==> src/rtl/bs_pkg.sv <==
// Shared definitions for the bit-serial weight interface: precision codes,
// the buffered word layout, and width decoding reused by the MAC lanes.
package bs_pkg;

  localparam logic [1:0] PREC_8 = 2'b00;
  localparam logic [1:0] PREC_4 = 2'b01;
  localparam logic [1:0] PREC_2 = 2'b10;

  // One buffered weight: precision code travels with its data word.
  typedef struct packed {
    logic [1:0] prec;
    logic [7:0] data;
  } bs_word_t;

  // Number of significant bits for a precision code (code 11 is 8 bits).
  function automatic logic [3:0] prec_nbits(input logic [1:0] code);
    case (code)
      PREC_4:  return 4'd4;
      PREC_2:  return 4'd2;
      default: return 4'd8;
    endcase
  endfunction

  // Index of the sign bit, i.e. the last bit emitted for a word.
  function automatic logic [2:0] prec_last_idx(input logic [1:0] code);
    case (code)
      PREC_4:  return 3'd3;
      PREC_2:  return 3'd1;
      default: return 3'd7;
    endcase
  endfunction

endpackage

==> src/rtl/bs_word_fifo.sv <==
// Small synchronous FIFO of {prec, data} words. The caller guarantees it
// never pushes when full or pops when empty; push and pop may coincide.
module bs_word_fifo
  import bs_pkg::*;
#(
  parameter int DEPTH = 2
) (
  input  logic     clk,
  input  logic     rstn,
  input  logic     push_i,
  input  bs_word_t push_word_i,
  input  logic     pop_i,
  output bs_word_t head_o,
  output logic     full_o,
  output logic     empty_o
);

  localparam int AW = (DEPTH > 1) ? $clog2(DEPTH) : 1;

  // Pointers carry one extra wrap bit so full and empty are distinguishable.
  logic [AW:0] wr_ptr_q;
  logic [AW:0] rd_ptr_q;
  bs_word_t    mem_q [DEPTH];

  // Word storage write port.
  // NOTE: the storage array has no reset; the pointers alone define which
  // entries are meaningful, and leaving it unreset keeps it a plain RAM.
  always_ff @(posedge clk) begin
    if (push_i) mem_q[wr_ptr_q[AW-1:0]] <= push_word_i;
  end

  // Read/write pointer update.
  // NOTE: sequential state uses non-blocking assignments so every register
  // samples the pre-edge values, independent of statement order.
  always_ff @(posedge clk or negedge rstn) begin
    if (!rstn) begin
      wr_ptr_q <= '0;
      rd_ptr_q <= '0;
    end else begin
      if (push_i) wr_ptr_q <= wr_ptr_q + 1'b1;
      if (pop_i)  rd_ptr_q <= rd_ptr_q + 1'b1;
    end
  end

  assign head_o  = mem_q[rd_ptr_q[AW-1:0]];
  assign empty_o = (wr_ptr_q == rd_ptr_q);
  assign full_o  = (wr_ptr_q[AW] != rd_ptr_q[AW]) &&
                   (wr_ptr_q[AW-1:0] == rd_ptr_q[AW-1:0]);

endmodule

==> src/rtl/weight_bit_streamer.sv <==
// Bit-serial weight producer: buffers parallel weight words and streams each
// one LSB first, flagging the first bit (MAC clear) and the sign bit (MAC
// two's-complement correction) of every word.
module weight_bit_streamer
  import bs_pkg::*;
#(
  parameter int FIFO_DEPTH = 2
) (
  input  logic       clk,
  input  logic       rstn,
  input  logic [7:0] w_data,
  input  logic [1:0] w_prec,
  input  logic       w_valid,
  output logic       w_ready,
  input  logic       s_ready,
  output logic       s_valid,
  output logic       s_bit,
  output logic       s_first,
  output logic       s_last,
  output logic [2:0] s_count,
  output logic [1:0] s_prec
);

  // Shifter state: current word, bit index and whether a word is in flight.
  bs_word_t cur_q, cur_d;
  logic [2:0] idx_q, idx_d;
  logic       busy_q, busy_d;

  bs_word_t fifo_head;
  logic     fifo_full, fifo_empty;
  logic     fifo_push, fifo_pop;
  logic     bypass;
  logic     accept;
  logic [2:0] last_idx;

  assign w_ready  = ~fifo_full;
  assign accept   = w_valid & w_ready;
  assign last_idx = prec_last_idx(cur_q.prec);

  // Words go to the FIFO unless they are loaded straight into the shifter.
  assign fifo_push = accept & ~bypass;

  bs_word_fifo #(
    .DEPTH(FIFO_DEPTH)
  ) u_fifo (
    .clk        (clk),
    .rstn       (rstn),
    .push_i     (fifo_push),
    .push_word_i('{prec: w_prec, data: w_data}),
    .pop_i      (fifo_pop),
    .head_o     (fifo_head),
    .full_o     (fifo_full),
    .empty_o    (fifo_empty)
  );

  // Next shifter state: advance the index, or on a free slot load the FIFO
  // head first, else bypass the word arriving this edge, else go idle.
  // NOTE: every signal assigned here gets a default first, so no path can
  // leave it unassigned and infer a latch.
  always_comb begin
    cur_d    = cur_q;
    idx_d    = idx_q;
    busy_d   = busy_q;
    fifo_pop = 1'b0;
    bypass   = 1'b0;
    if (busy_q && s_ready && (idx_q != last_idx)) begin
      idx_d = idx_q + 1'b1;
    end else if (!busy_q || s_ready) begin
      idx_d = '0;
      if (!fifo_empty) begin
        cur_d    = fifo_head;
        busy_d   = 1'b1;
        fifo_pop = 1'b1;
      end else if (accept) begin
        cur_d  = '{prec: w_prec, data: w_data};
        busy_d = 1'b1;
        bypass = 1'b1;
      end else begin
        busy_d = 1'b0;
      end
    end
  end

  // Shifter registers; reset discards the word in flight.
  always_ff @(posedge clk or negedge rstn) begin
    if (!rstn) begin
      cur_q  <= '0;
      idx_q  <= '0;
      busy_q <= 1'b0;
    end else begin
      cur_q  <= cur_d;
      idx_q  <= idx_d;
      busy_q <= busy_d;
    end
  end

  // Stream outputs come straight from registers, gated by busy.
  assign s_valid = busy_q;
  assign s_bit   = busy_q & cur_q.data[idx_q];
  assign s_first = busy_q & (idx_q == 3'd0);
  assign s_last  = busy_q & (idx_q == last_idx);
  assign s_count = idx_q;
  assign s_prec  = cur_q.prec;

endmodule
==> config.mk <==
export PLATFORM = asap7
export DESIGN_NAME = weight_bit_streamer
export DESIGN_NICKNAME = d
export VERILOG_FILES = /design/src/rtl/bs_pkg.sv /design/src/rtl/bs_word_fifo.sv /design/src/rtl/weight_bit_streamer.sv
export SDC_FILE = /design/constraint.sdc
export NUM_CORES = 1
export LEC_CHECK = 0
export BUFFER_PORTS_ARGS = -buffer_cell BUFx4_ASAP7_75t_R
export CAP_MARGIN = 10
export CORE_ASPECT_RATIO = 0.9
export CORE_MARGIN = 1
export CORE_UTILIZATION = 50
export CORNER = TC
export CTS_BUF_LIST = BUFx2_ASAP7_75t_R BUFx4_ASAP7_75t_R BUFx8_ASAP7_75t_R
export DETAILED_ROUTE_END_ITERATION = 7
export MAX_ROUTING_LAYER = M5
export PLACE_DENSITY = 0.74
export SLEW_MARGIN = 20
export SYNTH_ARGS = -nofsm -noshare
export SYNTH_HDL_FRONTEND = slang
export SYNTH_SLANG_ARGS = --single-unit
==> constraint.sdc <==
# times in ps, capacitances in fF
create_clock -name clk -period 290 [get_ports clk]
set_input_delay 87 -clock clk [delete_from_list [all_inputs] [get_ports clk]]
set_output_delay 87 -clock clk [all_outputs]
set_load 0.5 [all_outputs]
==> results.cfg, run 1 <==
[outcome]
outcome = complete, but fails checks
failed_checks = negative setup slack

[worst_hold_path]
min_path_type = in -> async

[floorplan]
fp-row-count = 28
ios = 24
fp.dieH_um = 9.66
die-area_um2 = 102
start_util_pct = 50.9
core-area_um2 = 64.1
die_width_um = 10.5

[timing]
slew_violations = 0
rsz0062_at_grt = yes
worst_pin_slew_ps = 67.8
max_clock_freq_mhz = 2850
skew_ps = 5.02
min_period_ps = 351
fin_ws_ps = -60.6
setup_viol = 4
relSlewSlack_pct = 78.8
finalHoldViolCount = 0
fin_crit_sh_pct = 121
setup_tns_ps = -130
timing.hold.ws_ps = 31.8

[global_routing]
overflow = 0
grt_max_degree = 21
grt_pass1_vias = 2172
grt_usage_pct = 9.92
grt_pass1_wl_um = 983

[synthesis]
syn-cell-area_um2 = 32.6
syn_area_per_cell_um2 = 0.144
ys_ff_latch = 38
synthArstFlopShare_pct = 47.4
syn_inst = 227
synth_ff_type = DFFHQNx1
yosysUniqueCellTypes = 32
seq_area_frac_synth_pct = 38.8
ys_warn_count = 1

[route]
routed_wirelength_um = 591
wl_per_cell_um = 1.70
firstDrtPassIters = 4
routed-wl-m4_um = 47
vias = 2306
m2_length_um = 244
drcViolationCount = 0
route.m3.wl_um = 286
via_per_inst = 6.63
drt_iter0_drc = 85
ant_nets = 0
highest_layer = M5

[clock_tree]
clockRootBuffer = BUFx2
clock_sinks = 38
cts_hold_buf = 0
htree_num_levels = 2
path_clk_slew_ps = 36
cts_tree = built
numCtsBuffers = 5
clock_latency_ps = 53
clockBufferDepth = 2

[worst_setup_path]
cp-end-kind = output pin
slowest_stage = DFFASRHQNx1
critPathMaxFanout = 12
arrival_ps = 264
path_delay_family = simple AND/OR/NAND/NOR gates
path_cells = BUFx6f -> INVx3 -> AND4x1 -> OR3x1 -> AND3x1 -> BUFx4f
slowest_delay_ps = 70
cp-start-kind = register
cp.required_ps = 203
cp.buffers_inverters = 3
path_class = reg -> out

[cells_and_area]
fin_nets = 305
fill_cells = 322
area_growth_pct = 22.7
finalNonFillerCells = 348
fin_util_pct = 62.4
drive_gt1_share_pct = 44.5
final_area_um2 = 40.0
antennaDiodeCount = 0

[placement]
dp_hpwl_um = 418
place.gp.congestion = 0.569
placedCellCount = 325
io_buffers = 23
placedInstanceArea_um2 = 37.6

[power_and_ir_drop]
pwr_density_cell_mw_per_mm2 = 31800
peakVddDrop_mv = 7.81
power.leakage_nw = 31.5

[job]
drv_cap = 0
-- flip-flops by register name, summed over array words and instances (netlist names) --
| signal | count |
|---|---|
| u_fifo.mem_q | 20 |
| cur_q | 8 |
| s_count | 3 |
| s_prec | 2 |
| u_fifo.rd_ptr_q | 2 |
| u_fifo.wr_ptr_q | 2 |
| s_valid | 1 |
-- cells in the mapped netlist, drive strengths merged (2+ instances only) --
master     number  area [um2]
XOR2            3       0.496
BUF            22        2.14
INV            23        1.12
AOI21          11        1.28
AND3            4       0.365
OA21           12        1.22
AND2           13        1.14
OR4             5       0.510
OR3             5       0.437
OAI22          21        3.06
XNOR2           7        1.14
OA211          16        1.87
DFFHQN         20        5.83
OAI21           2       0.233
AO221          10        1.46
NAND2          27        2.42
DFFASRHQN      18        6.82
AND4            3       0.306
-- cells by family (layout without fill, tap and decap cells) --
family                    Yosys count  in the layout  synth area share, %
AOI/OAI and AO/OA                  75             75                 29.7
and+or+nand+nor                    58             58                 16.4
buffers and inverters              45             93                 10.0
DFF                                38             38                 38.8
xor gates and xnor gates           10             10                 5.01
other                               1             18                0.134
-- power breakdown --
group	internal, mW	switching (mW)	total [mW]	leakage, nW
clock	0.0233	0.0515	0.0748	0.537
combinational	0.461	0.382	0.843	23.1
sequential	0.296	0.0603	0.356	7.92
-- what timing repair did --
action / 4_1_cts / 5_1_grt
setup buffers: 11 / 5
pin swaps: 4 / 2
gates resized for setup: 8 / 7
setup endpoints to repair: 17 / 37
-- through the flow --
stage                     setup WS (ps)  power (mW)
after detailed placement          -9.12        1.13
after floorplan                   0.379       0.999
final                             -60.6        1.27
after CTS                         -63.8        1.25
after global routing              -72.7        1.32
after global placement            -5.00        1.12
-- cell usage in the layout, fill, tap and decap left out --
cell type    netlist  layout
AND4x1             3       3
BUFx3              1      28
OA31x2             1       1
AND3x1             3       3
AND3x2             1       1
AND2x2            13      13
OR3x1              5       5
OA21x2            12      12
OA211x2           16      16
NOR3x1             1       1
OR4x1              5       5
XNOR2x1            1       1
DFFASRHQNx1       18      18
NAND2x2            1       1
BUFx4              0      17
INVx2              5       6
TIEHIx1            1      18
XOR2x1             1       1
OAI21x1            2       2
BUFx2             13       6
XNOR2x2            6       6
AOI21x1           11      11
INVx1             17      16
OAI22x1           21      21
AO221x1           10      10
AO21x1             1       1
BUFx10             0       1
INVx4              1       1
INVx3              0       2
AO31x2             1       1
NAND2x1           26      26
BUFx4f             2       5
DFFHQNx1          20      20
XOR2x2             2       2
BUFx6f             6      11
-- layout make-up --
cell class / instances / area, um2 / share of cell area (%)
Multi-Input combinational cell: 143 / 16.6 / 41.6
Tap cell: 56 / 1.63 / 4.08
Timing Repair Buffer: 62 / 6.58 / 16.4
Clock inverter: 2 / 0.131 / 0.328
Tie cell: 18 / 0.787 / 1.97
Sequential cell: 38 / 12.7 / 31.6
Inverter: 23 / 1.15 / 2.88
Clock buffer: 6 / 0.437 / 1.09
-- layer usage --
layer	vias to the layer above	GRT usage, %
M6	0	-
M7	-	-
M5	0	1.91
M3	123	15.0
M2	1270	18.1
M4	13	2.04
M1	900	-
-- path summary, 6_finish.rpt --
kind,startpoint,end,slack [ps],depth (start not counted)
setup / recovery,s_count[2],s_last,-61,6
max in group asynchronous,rstn,u_fifo.rd_ptr_q[0],239,1
hold / removal,rstn,u_fifo.rd_ptr_q[1],32,1
hold reg to reg,u_fifo.mem_q[0][4],u_fifo.mem_q[0][4],50,1
setup reg to reg,s_prec[1],cur_q[6],4,8
min in group clk,u_fifo.mem_q[0][4],u_fifo.mem_q[0][4],50,1
Note: power is estimated with default switching activity, not from simulation.
==> run 2, diff against run 1 <==
- CTS_BUF_LIST: BUFx2_ASAP7_75t_R BUFx4_ASAP7_75t_R BUFx8_ASAP7_75t_R -> BUFx4_ASAP7_75t_R BUFx8_ASAP7_75t_R
==> run 2 against run 1 <==
The flow still finishes with violations (negative setup slack). Global-route usage is essentially flat. Count of clock-buffer cells in the layout is the same. Worst setup slack lost 2.1 ps. Die area is the same. Cell count grew 0.86%. Fmax shrank 0.59%. Design area grew 0.73%. Hold slack lost 0.55 ps. Combinational power grew 1%.
==> results.cfg, run 2 (same netlist as run 1, synthesis figures left out) <==
[clock_tree]
clockBufferDepth = 2
cts_tree = built
cts_hold_buf = 0
clock_latency_ps = 56
clockRootBuffer = BUFx4
numCtsBuffers = 5
path_clk_slew_ps = 23
clock_sinks = 38
htree_num_levels = 2

[power_and_ir_drop]
power.leakage_nw = 31.8
peakVddDrop_mv = 7.63
pwr_density_cell_mw_per_mm2 = 32300

[worst_setup_path]
critPathMaxFanout = 3
r2r_slack_ps = 1
worstSetupEndpoint = s_last
r2r-end = cur_q[6]
slowest_stage = DFFASRHQNx1
arrival_ps = 266
cp.required_ps = 203
path_class = reg -> out
path_cells = BUFx3 -> XOR2x1 -> NOR3x1 -> OR3x1 -> AND3x1 -> BUFx4f
rr_startpoint = s_count[2]
cp-end-kind = output pin
slowest_delay_ps = 69
cp-start-kind = register
cp-startpoint = s_count[2]
ff2ff_path_depth = 8

[timing]
fin_ws_ps = -62.7
fin_crit_sh_pct = 122
min_period_ps = 353
setup_tns_ps = -129
slew_violations = 0
max_clock_freq_mhz = 2840
worst_pin_slew_ps = 66.2
finalHoldViolCount = 0
relSlewSlack_pct = 79.3
skew_ps = 3.81
timing.hold.ws_ps = 31.2
rsz0062_at_grt = yes
setup_viol = 4

[outcome]
failed_checks = negative setup slack
outcome = complete, but fails checks

[cells_and_area]
area_growth_pct = 23.6
fin_nets = 308
largest_reg_flops = 20
layout_common_cells = BUFx3 (31), NAND2x1 (26), BUFx4 (24), OAI22x1 (21), DFFHQNx1 (20)
antennaDiodeCount = 0
drive_gt1_share_pct = 45.1
final_common_cell = BUFx3

[floorplan]
core-area_um2 = 64.1
start_util_pct = 50.9
ios = 24
die_width_um = 10.5
fp-row-count = 28
die-area_um2 = 102
fp.dieH_um = 9.66

[route]
ant_nets = 0
firstDrtPassIters = 4
routed_wirelength_um = 593
vias = 2299
via_per_inst = 6.55
drt_iter0_drc = 71
drcViolationCount = 0
wl_per_cell_um = 1.69

[global_routing]
grt_usage_pct = 9.97
grt_max_degree = 21
grt_pass1_wl_um = 984
grt_pass1_vias = 2177
overflow = 0

[placement]
dp_hpwl_um = 418
io_buffers = 23
preCtsSetupSlack_ps = -9.12
place.gp.congestion = 0.569

[worst_hold_path]
min_path_type = in -> async

[job]
drv_cap = 0
-- run 2: cell types whose count changed in the layout (fill, tap and decap cells not counted) --
cell,before,now
BUFx4,17,24
BUFx2,6,1
BUFx3,28,31
BUFx10,1,0
BUFx4f,5,4
-- run 2: layout make-up --
| class | instances | area, um2 |
|---|---|---|
| fillers | 320 | 23.8 |
| multi-input cells | 143 | 16.6 |
| flip-flops and latches | 38 | 12.7 |
| repair buffers | 65 | 6.69 |
| well taps | 56 | 1.63 |
| inverters | 23 | 1.15 |
| tie cells | 18 | 0.787 |
| clock buffers | 6 | 0.612 |
| clock inverters | 2 | 0.131 |
-- run 2: worst max-delay path, delay by kind of cell (launching register included) --
| kind | cells | cell delay, ps |
|---|---|---|
| AND/OR/NAND/NOR | 3 | 74 |
| flip-flops | 1 | 69 |
| buffers and inverters | 2 | 42 |
| XOR/XNOR | 1 | 25 |
-- run 2: layer usage --
metal	global-route usage (%)	wire (um)	part of all wire [%]	up-vias
M1	-	-	-	908
M2	18.3	239	40	1255
M3	14.9	292	49	122
M4	1.52	46	7.8	14
M5	2.56	14	2.4	0
M6	-	0	0	0
M7	-	0	0	-
-- run 2: repair_timing --
| item | 4_1_cts | 5_1_grt |
|---|---|---|
| gates cloned | 0 | 1 |
| pin swaps | 3 | 12 |
| setup buffers | 11 | 7 |
| endpoints found under the setup margin | 17 | 31 |
| gates resized for setup | 6 | 5 |
-- run 2: where the power goes --
part	internal (mW)	switching [mW]	total (mW)
Clock	0.0396	0.0520	0.0916
Combinational	0.469	0.384	0.853
Sequential	0.297	0.0610	0.358
Total	0.805	0.497	1.30
-- run 2: worst min-delay path by stage --
stage                               endpoint  slack (ps)  depth (start not counted)
after floorplan           u_fifo.mem_q[0][0]          49                          1
after global placement    u_fifo.mem_q[0][3]          51                          1
after detailed placement  u_fifo.mem_q[0][2]          51                          1
after CTS                 u_fifo.wr_ptr_q[1]          31                          1
after global routing      u_fifo.wr_ptr_q[1]          30                          1
final                     u_fifo.wr_ptr_q[1]          31                          1
-- run 2: stage by stage --
stage	std cells	util, %	area [um2]	power [mW]
final	351	62.9	40.3	1.30
after CTS	343	61.5	39.4	1.26
after floorplan	244	-	33.4	0.999
after detailed placement	325	58.6	37.6	1.13
after global placement	325	58.6	37.6	1.12
after global routing	351	62.9	40.3	1.35
==> run 3, diff against run 2 <==
- TNS_END_PERCENT: unset -> 1
==> run 3 against run 2 <==
The flow still finishes with violations (negative setup slack). Critical path depth is the same. Sequential power is essentially flat. Hold slack lost 0.14 ps. Clock power is essentially flat. Clock skew shrank 0.17 ps. Combinational power shrank 8.8%. Highest routed layer unchanged. Register-to-register slack lost 16 ps. Core utilization shrank 2.2 points. Critical endpoint unchanged. Power shrank 5.6%. First-iteration DRC count shrank 18%.
==> results.cfg, run 3 (same netlist as run 1, synthesis figures left out) <==
[outcome]
failed_checks = negative setup slack
outcome = complete, but fails checks

[placement]
io_buffers = 23
place.gp.congestion = 0.569
dp_hpwl_um = 418
preCtsSetupSlack_ps = -9.12
placedInstanceArea_um2 = 37.6
placedCellCount = 325

[clock_tree]
numCtsBuffers = 5
cts_hold_buf = 0
htree_num_levels = 2
cts_tree = built
path_clk_slew_ps = 23
clockRootBuffer = BUFx4
clock_latency_ps = 56
clock_sinks = 38
clockBufferDepth = 2

[cells_and_area]
fin_nets = 295
final_common_cell = BUFx4
area_growth_pct = 19.3
largest_reg_flops = 20
final_area_um2 = 38.9
antennaDiodeCount = 0
drive_gt1_share_pct = 42.2
layout_common_cells = BUFx4 (27), NAND2x1 (26), BUFx3 (22), OAI22x1 (21), DFFHQNx1 (20)
finalNonFillerCells = 338

[timing]
skew_ps = 3.64
setup_viol = 15
min_period_ps = 354
max_clock_freq_mhz = 2830
fin_ws_ps = -63.6
finalHoldViolCount = 0
fin_crit_sh_pct = 122
rsz0062_at_grt = yes
relSlewSlack_pct = 63.3
slew_violations = 0
worst_pin_slew_ps = 118

[route]
routed_wirelength_um = 571
ant_nets = 0
drt_iter0_drc = 58
drcViolationCount = 0
wl_per_cell_um = 1.69
firstDrtPassIters = 4
vias = 2194
via_per_inst = 6.49

[worst_setup_path]
cp-start-kind = register
path_class = reg -> out
ff2ff_path_depth = 9
cp-end-kind = output pin
r2r_slack_ps = -15
cp.required_ps = 203
rr_startpoint = s_count[2]
r2r-end = cur_q[6]
critPathMaxFanout = 12
arrival_ps = 267
cp-startpoint = s_count[2]

[power_and_ir_drop]
peakVddDrop_mv = 7.39
power.leakage_nw = 29.7
pwr_density_cell_mw_per_mm2 = 31600

[floorplan]
fp-row-count = 28
fp.dieH_um = 9.66
core-area_um2 = 64.1
ios = 24
start_util_pct = 50.9
die_width_um = 10.5
die-area_um2 = 102

[job]
drv_cap = 0

[global_routing]
grt_pass1_wl_um = 962
grt_max_degree = 21
grt_usage_pct = 9.76
grt_pass1_vias = 2139
overflow = 0

[worst_hold_path]
min_path_type = in -> async
==> run 3: cell types whose count changed in the layout (fill, tap and decap cells not counted), sizes merged <==
cell,delta
BUF,-13
==> run 3: per-stage QoR <==
step / power (mW) / utilization (%) / setup TNS [ps] / hold slack, ps
after floorplan: 0.999 / - / 0 / 49.4
after global placement: 1.12 / 58.6 / -47.2 / 50.6
after detailed placement: 1.13 / 58.6 / -90.4 / 50.8
after CTS: 1.22 / 60.2 / -275 / 30.5
after global routing: 1.28 / 60.7 / -424 / 29.0
final: 1.23 / 60.7 / -278 / 31.1
==> run 3: per-layer routing <==
metal,wire length (um),global-route usage [%],vias up,share of wire [%]
M1,-,-,880,-
M7,0,-,-,0
M2,237,17.9,1192,42
M6,0,-,0,0
M3,274,14.5,109,48
M5,16,2.60,0,2.8
M4,43,1.56,13,7.5
==> run 3: how the worst max path moves through the flow <==
stage,to,slack [ps],cells after the start
floorplan,s_bit,0.4,5
global placement,s_last,-5,6
detailed placement,s_last,-9,6
CTS,s_last,-65,6
global route,s_last,-71,6
finish,s_last,-64,6
==> run 3: timing repair <==
item                                    4_1_cts  5_1_grt
setup buffers                                 3        2
resized for setup                             2        3
pin swaps                                     1        5
cloned                                        0        0
endpoints found under the setup margin       17       19
==> run 3: final cells by class <==
class / instances / area, um2
Clock buffer: 6 / 0.612
Clock inverter: 2 / 0.131
Fill cell: 328 / 25.2
Inverter: 23 / 1.14
Multi-Input combinational cell: 143 / 16.6
Sequential cell: 38 / 12.7
Tap cell: 56 / 1.63
Tie cell: 18 / 0.787
Timing Repair Buffer: 52 / 5.29
==> run 3: worst max-delay path, cell delays in order, from the launching register on <==
cell and delay (ps):
DFFASRHQNx1 67, BUFx6f 30, INVx3 9, AND4x1 35
OR3x1 23, AND3x1 25, BUFx4 23
==> run 3: power breakdown <==
part | internal, mW | total (mW) | switching, mW
clock network | 0.0396 | 0.0914 | 0.0518
logic | 0.415 | 0.778 | 0.363
registers | 0.297 | 0.361 | 0.0641
total | 0.751 | 1.23 | 0.479
